**src/rtl/clock_divider_prog_pkg.sv**
```systemverilog
// Shared definitions for the programmable clock divider: FSM state encoding and divider limits.
package clock_divider_prog_pkg;

  typedef enum logic [1:0] {
    StIdle  = 2'd0,
    StRun   = 2'd1,
    StDrain = 2'd2,
    StHold  = 2'd3
  } clkdiv_state_e;

  localparam int unsigned CLKDIV_MIN_DIV = 1;

endpackage

```
**src/rtl/clock_divider_prog_step_edge_det.sv**
```systemverilog
// Two-flop synchroniser plus rising-edge pulse for the debug single-step request.
module clock_divider_prog_step_edge_det (
  input  logic clkf_i,
  input  logic rst_i,
  input  logic req_i,
  output logic pulse_o
);

  logic sync1_q, sync2_q, prev_q;

  always_ff @(posedge clkf_i or posedge rst_i) begin
    if (rst_i) begin
      sync1_q <= 1'b0;
      sync2_q <= 1'b0;
      prev_q  <= 1'b0;
    end else begin
      sync1_q <= req_i;
      sync2_q <= sync1_q;
      prev_q  <= sync2_q;
    end
  end

  assign pulse_o = sync2_q & ~prev_q;

endmodule

```
**src/rtl/clock_divider_prog.sv**
```systemverilog
// Runtime-programmable, glitch-free clock divider with edge ticks.
// Define CLKDIV_SINGLE_STEP_EN to enable the debug single-step HOLD state.
module clock_divider_prog
  import clock_divider_prog_pkg::*;
#(
  parameter int unsigned CNT_W     = 8,
  parameter int unsigned DEF_DIV   = 4,
  parameter bit          RST_LEVEL = 1'b1
) (
  input  logic             clkf,
  input  logic             rst,
  input  logic             start,
  input  logic [CNT_W-1:0] div_half,
  input  logic             div_load,
  input  logic             step_mode,
  input  logic             step_req,
  output logic             clk,
  output logic             rise_tick,
  output logic             fall_tick,
  output logic             busy,
  output logic [CNT_W-1:0] div_cur
);

  localparam logic REST = RST_LEVEL;

  clkdiv_state_e    state_q, state_d;
  logic [CNT_W-1:0] cnt_q, cnt_d;
  logic [CNT_W-1:0] div_cur_q, div_cur_d;
  logic [CNT_W-1:0] pend_q, pend_d;
  logic             pend_vld_q, pend_vld_d;
  logic             clk_q, clk_d;
  logic             rise_q, rise_d;
  logic             fall_q, fall_d;
  logic [CNT_W-1:0] div_norm;
  logic             boundary;
  logic             counting;
  logic             step_pulse;
  logic             hold_req;

`ifdef CLKDIV_SINGLE_STEP_EN
  clock_divider_prog_step_edge_det u_step_edge_det (
    .clkf_i  (clkf),
    .rst_i   (rst),
    .req_i   (step_req),
    .pulse_o (step_pulse)
  );
  assign hold_req = step_mode;
`else
  logic unused_step;
  assign unused_step = step_mode ^ step_req;
  assign step_pulse  = 1'b0;
  assign hold_req    = 1'b0;
`endif

  assign div_norm = (div_half == '0) ? CNT_W'(CLKDIV_MIN_DIV) : div_half;
  assign counting = (state_q == StRun) || (state_q == StDrain);
  assign boundary = counting && (cnt_q == div_cur_q - CNT_W'(1));

  always_comb begin
    state_d = state_q;
    cnt_d   = cnt_q;
    clk_d   = clk_q;
    unique case (state_q)
      StIdle: begin
        clk_d = REST;
        cnt_d = '0;
        if (start) state_d = StRun;
      end
      StRun, StDrain: begin
        if (boundary) begin
          cnt_d = '0;
          clk_d = ~clk_q;
          // Stop or park only on the edge that lands back on the rest level.
          if (~clk_q == REST) begin
            if (!start)        state_d = StIdle;
            else if (hold_req) state_d = StHold;
            else               state_d = StRun;
          end else begin
            state_d = start ? StRun : StDrain;
          end
        end else begin
          cnt_d   = cnt_q + CNT_W'(1);
          state_d = start ? StRun : StDrain;
        end
      end
      StHold: begin
        clk_d = REST;
        cnt_d = '0;
        if (!start)                       state_d = StIdle;
        else if (!hold_req || step_pulse) state_d = StRun;
      end
      default: state_d = StIdle;
    endcase
  end

  // Ratio changes only land on a boundary so no half-period is cut short or stretched.
  always_comb begin
    div_cur_d  = div_cur_q;
    pend_d     = pend_q;
    pend_vld_d = pend_vld_q;
    if (counting) begin
      if (div_load) begin
        if (boundary) begin
          div_cur_d  = div_norm;
          pend_vld_d = 1'b0;
        end else begin
          pend_d     = div_norm;
          pend_vld_d = 1'b1;
        end
      end else if (boundary && pend_vld_q) begin
        div_cur_d  = pend_q;
        pend_vld_d = 1'b0;
      end
    end else if (div_load) begin
      div_cur_d  = div_norm;
      pend_vld_d = 1'b0;
    end else if (pend_vld_q) begin
      div_cur_d  = pend_q;
      pend_vld_d = 1'b0;
    end
  end

  assign rise_d = clk_d & ~clk_q;
  assign fall_d = ~clk_d & clk_q;

  always_ff @(posedge clkf or posedge rst) begin
    if (rst) begin
      state_q    <= StIdle;
      cnt_q      <= '0;
      div_cur_q  <= CNT_W'(DEF_DIV);
      pend_q     <= '0;
      pend_vld_q <= 1'b0;
      clk_q      <= REST;
      rise_q     <= 1'b0;
      fall_q     <= 1'b0;
    end else begin
      state_q    <= state_d;
      cnt_q      <= cnt_d;
      div_cur_q  <= div_cur_d;
      pend_q     <= pend_d;
      pend_vld_q <= pend_vld_d;
      clk_q      <= clk_d;
      rise_q     <= rise_d;
      fall_q     <= fall_d;
    end
  end

  assign clk       = clk_q;
  assign rise_tick = rise_q;
  assign fall_tick = fall_q;
  assign busy      = (state_q != StIdle);
  assign div_cur   = div_cur_q;

endmodule

```
**config.mk**
```make
export PLATFORM = asap7
export DESIGN_NAME = clock_divider_prog
export DESIGN_NICKNAME = d
export VERILOG_FILES = /design/src/rtl/clock_divider_prog_pkg.sv /design/src/rtl/clock_divider_prog_step_edge_det.sv /design/src/rtl/clock_divider_prog.sv
export SDC_FILE = /design/constraint.sdc
export NUM_CORES = 1
export LEC_CHECK = 0
export BUFFER_PORTS_ARGS = -buffer_cell BUFx2_ASAP7_75t_R
export CORE_UTILIZATION = 60
export CORNER = BC
export CTS_CLUSTER_DIAMETER = 40
export DETAILED_ROUTE_END_ITERATION = 6
export GPL_TIMING_DRIVEN = 0
export PLACE_DENSITY_LB_ADDON = 0.3
export SYNTH_ARGS = -nofsm -noshare
export SYNTH_HDL_FRONTEND = slang
export SYNTH_HIERARCHICAL = 1
export SYNTH_MINIMUM_KEEP_SIZE = 0
export SYNTH_SLANG_ARGS = --single-unit
```
**constraint.sdc**
```tcl
# times in ps, capacitances in fF
create_clock -name clkf -period 600 [get_ports clkf]
set_input_delay 60 -clock clkf [delete_from_list [all_inputs] [get_ports clkf]]
set_output_delay 60 -clock clkf [all_outputs]
set_load 3 [all_outputs]
```
==> impl_metrics.csv, run 1 <==
group,metric,value,unit
die,initial_utilization,0.623,
yosys,ys_types,31,
routing,viasPerCell,6.09,
clocking,cts_hold_buf,0,
finish,nets,256,
sta,min_period_over_period,0.399,
yosys,synth_flop_cell,"DFFASRHQNx1",
yosys,ys_seq_elements,30,
clocking,numCtsBuffers,5,
sta,fin_ws,360,ps
sta,rsz0062_at_grt,"false",
clocking,cts-htree-levels,2,
placement,dp_hpwl,333,µm
finish,seqCellArea,11.4,µm²
pwr,peakVddDrop,1.47,mV
yosys,syn_avg_cell_area,0.146,µm²
critical_path,cp_num_buf_inv,0,
global_route,grt_pass1_wl,757,µm
pwr,p_per_area,7870,nW/µm²
clocking,clock_path_buffers,2,
critical_path,max_stage_delay,61,ps
sta,min_period,240,ps
clocking,cts_setup_buffers,0,
global_route,grt_usage,0.0773,
yosys,yosysTopAreaCellShare,0.424,
critical_path,startpoint_type,"flip-flop",
placement,finalWeightedCongestion,0.497,
yosys,netlist.top_cell.by_area,"DFFASRHQNx1",
routing,first_pass_iters,2,
routing,wl_per_cell,1.45,µm
clocking,clkTransAtPathRegs,21,ps
placement,pre_cts_ws,366,ps
run,drv_cap,0,
sta,max_freq,4.17,GHz
yosys,synth_area,26.8,µm²
yosys,synth-xor-area-share,0.0903,
critical_path,critical_path.max_fanout,10,
die,die_height,8.68,µm
routing,drc,0,
sta,drv_slew,0,
yosys,async_flop_share,1.00,
global_route,grt_start_max_net_pins,31,
die,die_area,75.4,µm²
critical_path,cpMostUsedCell,"AND3x1",
critical_path,critPathKind,"flip-flop to flip-flop",
die,die_w,8.68,µm
sta,slew_headroom,0.426,
yosys,synthTopCellsByCount,"DFFASRHQNx1 (30), INVx1 (26), NAND2x1 (15), AND3x1 (11)",
sta,fin_setup_tns,0,ps
finish,multiInputGateArea,13.2,µm²
clocking,cts_root_buf,"BUFx2",
yosys,postSynthCellCount,183,
die,row_count,24,
finish,fillCellCount,236,
global_route,grt_pass1_vias,1734,
yosys,synth-compound-area-share,0.165,
clocking,clock_latency,37,ps
sta,fin_skew,2.91,ps
worst_hold_path,min_path_type,"primary input to flip-flop",
global_route,overflow,0,
finish,n_antenna_cell,0,
die,core,43.0,µm²
run_status,status,"completed",
pwr,leakagePower,0.0165,µW
die,ios,26,
finish,area_growth_syn_to_layout,19.5,%
clocking,cts_tree,"built",
routing,drt-initial-drc-count,42,
critical_path,path_cells,"AND4x2 > XNOR2x2 > AND3x1 > OA211x2 > NOR2x1 > AND3x1",
yosys,ys_seq_area_frac,0.424,
clocking,cts_sinks,30,
sta,tightest_slew,184,ps
sta,setup_viol,0,
placement,io_buffer_count,23,
critical_path,cp-end-kind,"flip-flop",
critical_path,regToRegSetupSlack,360,ps
routing,ant_nets,0,
critical_path,worstPathArrival,264,ps
clocking,cts_resized,0,
routing,drt_wl_total,422,µm
yosys,synth_warnings,32,
critical_path,crit_required,624,ps
critical_path,slowest_stage,"DFFASRHQNx1",
yosys,synth_simple_gate_area_frac,0.236,
critical_path,cp_top_family,"simple AND/OR/NAND/NOR gates",
yosys,synth_comb_area_leader,"simple AND/OR/NAND/NOR gates",
yosys,synth.area.top_cells,"DFFASRHQNx1 (42%), NAND2x1 (4.9%), INVx1 (4.2%)",
routing,via_count,1773,
sta,final_hold_viol_count,0,
finish,final_layout_size_suffix_gt1_frac,0.362,
yosys,synthAdderAreaFrac,0,
yosys,synth_most_common_cell,"DFFASRHQNx1",
[report_power, final]
group | switching, µW | internal [µW] | leakage (µW)
clock network | 25.8 | 33.5 | 0.000674
registers | 16.5 | 80.0 | 0.00347
logic | 46.5 | 49.7 | 0.0124
[cell type report]
type,count,area share
tie,30,0.0410
tap,48,0.0437
clock buffer,8,0.0278
buffer,10,0.0332
inverter,26,0.0355
timing repair buffer,23,0.0523
multi-input combinational,116,0.411
sequential,30,0.355
[stage by stage]
stage	hold slack, ps	cell area, µm²	instances	utilization	power (µW)
2_1_floorplan	41.9	28.1	212	-	178
3_3_place_gp	43.6	31.1	283	0.724	193
3_5_place_dp	44.7	31.1	283	0.724	195
4_1_cts	27.9	32.0	291	0.744	253
5_1_grt	26.1	32.0	291	0.744	260
6_report	27.9	32.0	291	0.744	252
[worst reg2reg max path, stage delays in order (launching register included)]
cell and delay, ps:
DFFASRHQNx1 61, AND4x2 36, XNOR2x2 27, AND3x1 12, OA211x2 31, NOR2x1 32
AND3x1 29
[logic make-up after synthesis]
group | after synthesis
and+or+nand+nor | 63
AOI/OAI and AO/OA | 38
buffers and inverters | 36
DFF | 30
xor gates and xnor gates | 15
other | 1
[registers in the layout, indices dropped and copies added (netlist names)]
name / flops
clk: 1
cnt_q: 8
div_cur: 8
rise_tick: 1
pend_q: 8
pend_vld_q: 1
fall_tick: 1
state_q: 2
[metal layers]
layer / wire (µm) / GRT usage / share of wire
M6: 0 / 0 / 0
M7: 0 / 0 / 0
M2: 147 / 0.154 / 0.35
M5: 11 / 0.0238 / 0.026
M4: 31 / 0.0281 / 0.073
M3: 232 / 0.169 / 0.55
[placed cells by master (no fill, tap or decap), drive strengths merged, types with 2 or more instances in the layout]
cell and n:
OAI21 9, AND4 3, AND5 2, AND2 5
OR3 5, NOR2 4, AOI21 8, BUF 41
DFFASRHQN 30, OR2 5, NOR3 3, XOR2 8
OR4 9, TIEHI 30, XNOR2 7, AND3 11
OA211 9, NAND2 15, OA21 9, INV 26
[worst paths after layout]
check	from	depth (start not counted)	end
worst max-delay path	div_cur[2]$_DFFE_PP1P_	6	cnt_q[6]$_DFF_PP0_
worst min-delay path	start	2	state_q[1]$_DFFE_PP0P_
worst max register to register	div_cur[2]$_DFFE_PP1P_	6	cnt_q[6]$_DFF_PP0_
worst min register to register	div_cur[7]$_DFFE_PP0P_	1	div_cur[7]$_DFFE_PP0P_
max in group asynchronous	rst	2	div_cur[2]$_DFFE_PP1P_
min in group asynchronous	rst	2	state_q[1]$_DFFE_PP0P_
No activity file was read; power rests on OpenSTA's default activity.
==> run 2, diff against run 1 <==
CORE_UTILIZATION = 58   (was 60)
clock period = 250 ps   (was 600 ps; I/O delays follow)
==> impl_metrics.csv, run 2 (synthesis gave the netlist of run 1 again) <==
group,metric,value,unit
run_status,status,"completed",
critical_path,path_cells,"AND4x2 > XNOR2x2 > AND3x1 > OA211x2 > BUFx6f > NOR3x2 > OA21x2",
sta,fin_setup_tns,0,ps
die,die_area,77.4,µm²
routing,topRoutingLayerUsed,"M5",
die,row_count,24,
clocking,cts_root_buf,"BUFx2",
placement,dp_hpwl,320,µm
clocking,cts_tree,"built",
clocking,cts_resized,0,
clocking,cts_sinks,30,
critical_path,cp-endpoint,"pend_q[7]$_DFFE_PP0P_",
critical_path,cp-end-kind,"flip-flop",
critical_path,worstPathArrival,262,ps
global_route,grt_pass1_wl,732,µm
die,initial_utilization,0.613,
sta,whs,4.56,ps
critical_path,cp.depth,7,
global_route,overflow,0,
die,core,43.7,µm²
critical_path,reg2reg_from,"div_cur[2]$_DFFE_PP1P_",
routing,wl_per_cell,1.43,µm
critical_path,max_stage_delay,62,ps
routing,drt-initial-drc-count,5,
routing,first_pass_iters,2,
sta,final_hold_viol_count,0,
sta,max_freq,4.19,GHz
pwr,leakagePower,0.0162,µW
sta,min_period_over_period,0.955,
sta,slew_headroom,0.420,
clocking,numCtsBuffers,5,
placement,dpl_cell_area,31.1,µm²
finish,final_cell_mix,"BUFx2 (35), DFFASRHQNx1 (30), TIEHIx1 (30)",
critical_path,crit_required,274,ps
routing,m2_length,149,µm
routing,ant_nets,0,
worst_hold_path,min_path_type,"primary input to flip-flop",
sta,tightest_slew,186,ps
sta,drv_slew,0,
routing,via_count,1757,
clocking,clock_latency,36,ps
routing,viasPerCell,6.04,
critical_path,critical_path.max_fanout,10,
critical_path,startpoint_type,"flip-flop",
routing,m4_length,34,µm
clocking,clock_path_buffers,2,
finish,n_antenna_cell,0,
global_route,grt_start_max_net_pins,31,
sta,fin_skew,2.40,ps
critical_path,r2r-end,"pend_q[7]$_DFFE_PP0P_",
finish,final_cell_area,31.7,µm²
critical_path,slowest_stage,"DFFASRHQNx1",
critical_path,critPathKind,"flip-flop to flip-flop",
placement,io_buffer_count,23,
die,ios,26,
sta,min_period,239,ps
clocking,cts-htree-levels,2,
pwr,peakVddDrop,3.88,mV
worst_hold_path,hold_start,"start",
run,drv_cap,0,
finish,nets,257,
routing,dr_wl_m3,219,µm
sta,setup_viol,0,
die,die_w,8.80,µm
critical_path,regToRegSetupSlack,11,ps
sta,rsz0062_at_grt,"false",
finish,final_common_cell,"BUFx2",
critical_path,startpoint,"div_cur[2]$_DFFE_PP1P_",
critical_path,cp_num_buf_inv,1,
critical_path,rr_worst_depth,7,
critical_path,cp_top_family,"simple AND/OR/NAND/NOR gates",
finish,area_growth_syn_to_layout,18.4,%
die,die_height,8.80,µm
global_route,grt_usage,0.0743,
global_route,grt_pass1_vias,1673,
routing,drc,0,
finish,final_layout_size_suffix_gt1_frac,0.362,
pwr,p_per_area,17600,nW/µm²
clocking,clkTransAtPathRegs,20,ps
routing,drt_wl_total,415,µm
placement,finalWeightedCongestion,0.502,
-- run 2: how the worst min path moves through the flow --
stage / to / cells past startpoint / slack, ps
floorplan: state_q[1]$_DFFE_PP0P_ / 1 / 20
global placement: state_q[1]$_DFFE_PP0P_ / 2 / 34
detailed placement: state_q[1]$_DFFE_PP0P_ / 2 / 33
CTS: state_q[1]$_DFFE_PP0P_ / 3 / 4
global route: state_q[1]$_DFFE_PP0P_ / 3 / 3
finish: state_q[1]$_DFFE_PP0P_ / 3 / 5
-- run 2: worst register-to-register path, stage delays in order (launching register included) --
cell         delay (ps)
DFFASRHQNx1          62
AND4x2               36
XNOR2x2              27
AND3x1               11
OA211x2              31
BUFx6f               20
NOR3x2               19
OA21x2               21
-- run 2: power by group --
part	switching, µW	internal, µW	leakage, µW	total [µW]
logic	111	119	0.0124	231
registers	39.4	192	0.00347	232
clock network	58.3	37.1	0.000304	95.3
-- run 2: layer usage --
layer,GRT usage,up-vias
M7,0,-
M4,0.0300,19
M2,0.150,959
M3,0.157,80
M1,-,699
M6,0,0
M5,0.0241,0
-- run 2: area by class of cell --
class,count,area (µm²)
tie,30,1.31
sequential,30,11.4
clock buffer,7,0.510
fill,239,12.0
inverter,26,1.14
buffer,10,1.06
multi-input combinational,116,13.2
timing repair buffer,24,1.75
tap,48,1.40
-- run 2: stage by stage --
stage | std cells | total power (µW) | worst slack [ps] | util
floorplan | 212 | 426 | 27.6 | -
global placement | 283 | 464 | 16.8 | 0.712
detailed placement | 283 | 467 | 14.8 | 0.712
CTS | 291 | 559 | 11.0 | 0.725
global route | 291 | 576 | 4.37 | 0.725
finish | 291 | 558 | 11.2 | 0.725
-- run 2: repair_timing --
action                    4_1_cts  5_1_grt
hold buffers                    1        0
hold endpoints to repair        2        0
setup buffers                   0        0
==> run 3, diff against run 2 <==
CORE_UTILIZATION = 60   (was 58)
CTS_BUF_LIST = BUFx2_ASAP7_75t_R BUFx4_ASAP7_75t_R BUFx8_ASAP7_75t_R   (was unset)
==> impl_metrics.csv, run 3 (synthesis gave the netlist of run 1 again) <==
group,metric,value,unit
pwr,leakagePower,0.0166,µW
worst_hold_path,hold_depth,3,
global_route,grt_usage,0.0776,
routing,via_count,1764,
sta,max_freq,4.18,GHz
sta,min_period_over_period,0.958,
global_route,grt_pass1_wl,760,µm
critical_path,cpMostUsedCell,"AND3x1",
routing,ant_nets,0,
sta,min_period,239,ps
critical_path,cp_num_buf_inv,0,
finish,final_cell_mix,"BUFx2 (33), DFFASRHQNx1 (30), TIEHIx1 (30)",
run_status,status,"completed",
placement,dp_hpwl,333,µm
sta,fin_skew,3.00,ps
routing,drt_wl_total,424,µm
routing,drt-initial-drc-count,21,
run,drv_cap,0,
die,ios,26,
die,core,43.0,µm²
placement,finalWeightedCongestion,0.497,
clocking,cts_resized,0,
placement,io_buffer_count,23,
global_route,overflow,0,
finish,nets,257,
sta,drv_slew,0,
sta,whs,4.64,ps
clocking,cts_root_buf,"BUFx2",
pwr,p_per_area,18900,nW/µm²
critical_path,worstPathArrival,264,ps
sta,setup_viol,0,
pwr,peakVddDrop,3.54,mV
finish,final_layout_size_suffix_gt1_frac,0.365,
die,row_count,24,
routing,first_pass_iters,4,
critical_path,rr_worst_depth,6,
sta,tightest_slew,187,ps
finish,n_antenna_cell,0,
clocking,cts-htree-levels,2,
routing,drc,0,
clocking,clkTransAtPathRegs,21,ps
critical_path,critical_path.max_fanout,10,
critical_path,cp.depth,6,
critical_path,cp-end-kind,"flip-flop",
clocking,cts_sinks,30,
critical_path,max_stage_delay,61,ps
critical_path,critPathKind,"flip-flop to flip-flop",
sta,fin_setup_tns,0,ps
global_route,m4_usage,0.0276,
clocking,clock_latency,37,ps
die,die_w,8.68,µm
routing,viasPerCell,6.04,
finish,final_core_util,0.746,
clocking,cts_setup_buffers,0,
sta,rsz0062_at_grt,"false",
die,die_height,8.68,µm
die,die_area,75.4,µm²
critical_path,cp_top_family,"simple AND/OR/NAND/NOR gates",
clocking,cts_tree,"built",
global_route,grt_most_used_layer,"M3",
critical_path,crit_required,274,ps
global_route,m3_usage,0.169,
clocking,clock_path_buffers,2,
routing,wl_per_cell,1.45,µm
finish,final_common_cell,"BUFx2",
sta,slew_headroom,0.417,
global_route,grtUsagem2,0.155,
clocking,cts_hold_buf,1,
global_route,grt_pass1_vias,1742,
finish,area_growth_syn_to_layout,19.8,%
die,initial_utilization,0.623,
clocking,numCtsBuffers,5,
critical_path,slowest_stage,"DFFASRHQNx1",
critical_path,path_cells,"AND4x2 > XNOR2x2 > AND3x1 > OA211x2 > NOR2x1 > AND3x1",
sta,final_hold_viol_count,0,
critical_path,startpoint_type,"flip-flop",
worst_hold_path,min_path_type,"primary input to flip-flop",
global_route,grt_start_max_net_pins,31,
## run 3: cell types whose count changed in the layout (fill, tap and decap cells not counted), sizes merged
cell  delta
BUF      +1
## run 3: final timing paths
check,startpoint,endpoint,slack [ps]
max,div_cur[2]$_DFFE_PP1P_,cnt_q[6]$_DFF_PP0_,11
min,start,state_q[1]$_DFFE_PP0P_,5
max reg2reg,div_cur[2]$_DFFE_PP1P_,cnt_q[6]$_DFF_PP0_,11
min reg2reg,div_cur[7]$_DFFE_PP0P_,div_cur[7]$_DFFE_PP0P_,45
max in group asynchronous,rst,div_cur[2]$_DFFE_PP1P_,153
min in group asynchronous,rst,pend_q[2]$_DFFE_PP0P_,32
## run 3: worst min-delay path: stages
cell	delay [ps]
BUFx2	10
BUFx2	13
AOI211x1	7
## run 3: metrics by stage
stage / cells / setup WS [ps] / power [µW] / instance area (µm²)
6_report: 292 / 10.6 / 605 / 32.1
5_1_grt: 292 / 4.78 / 625 / 32.1
4_1_cts: 292 / 12.3 / 608 / 32.1
3_5_place_dp: 283 / 15.8 / 468 / 31.1
3_3_place_gp: 283 / 17.3 / 464 / 31.1
2_1_floorplan: 212 / 27.6 / 426 / 28.1
## run 3: layer usage
metal / wire length (µm) / vias to the layer above
M1: - / 699
M2: 149 / 968
M4: 31 / 17
M7: 0 / -
M3: 230 / 80
M6: 0 / 0
M5: 13 / 0
## run 3: cell type report
type	instances	area, µm²
Tie cell	30	1.31
Multi-Input combinational cell	116	13.2
Fill cell	234	10.9
Tap cell	48	1.40
Clock buffer	8	0.889
Inverter	26	1.14
Sequential cell	30	11.4
Buffer	10	1.06
Timing Repair Buffer	24	1.75
## run 3: power breakdown
group / internal (µW) / leakage [µW] / switching, µW
Clock: 80.5 / 0.000674 / 62.0
Sequential: 192 / 0.00347 / 39.6
Combinational: 119 / 0.0124 / 112
Total: 392 / 0.0166 / 213
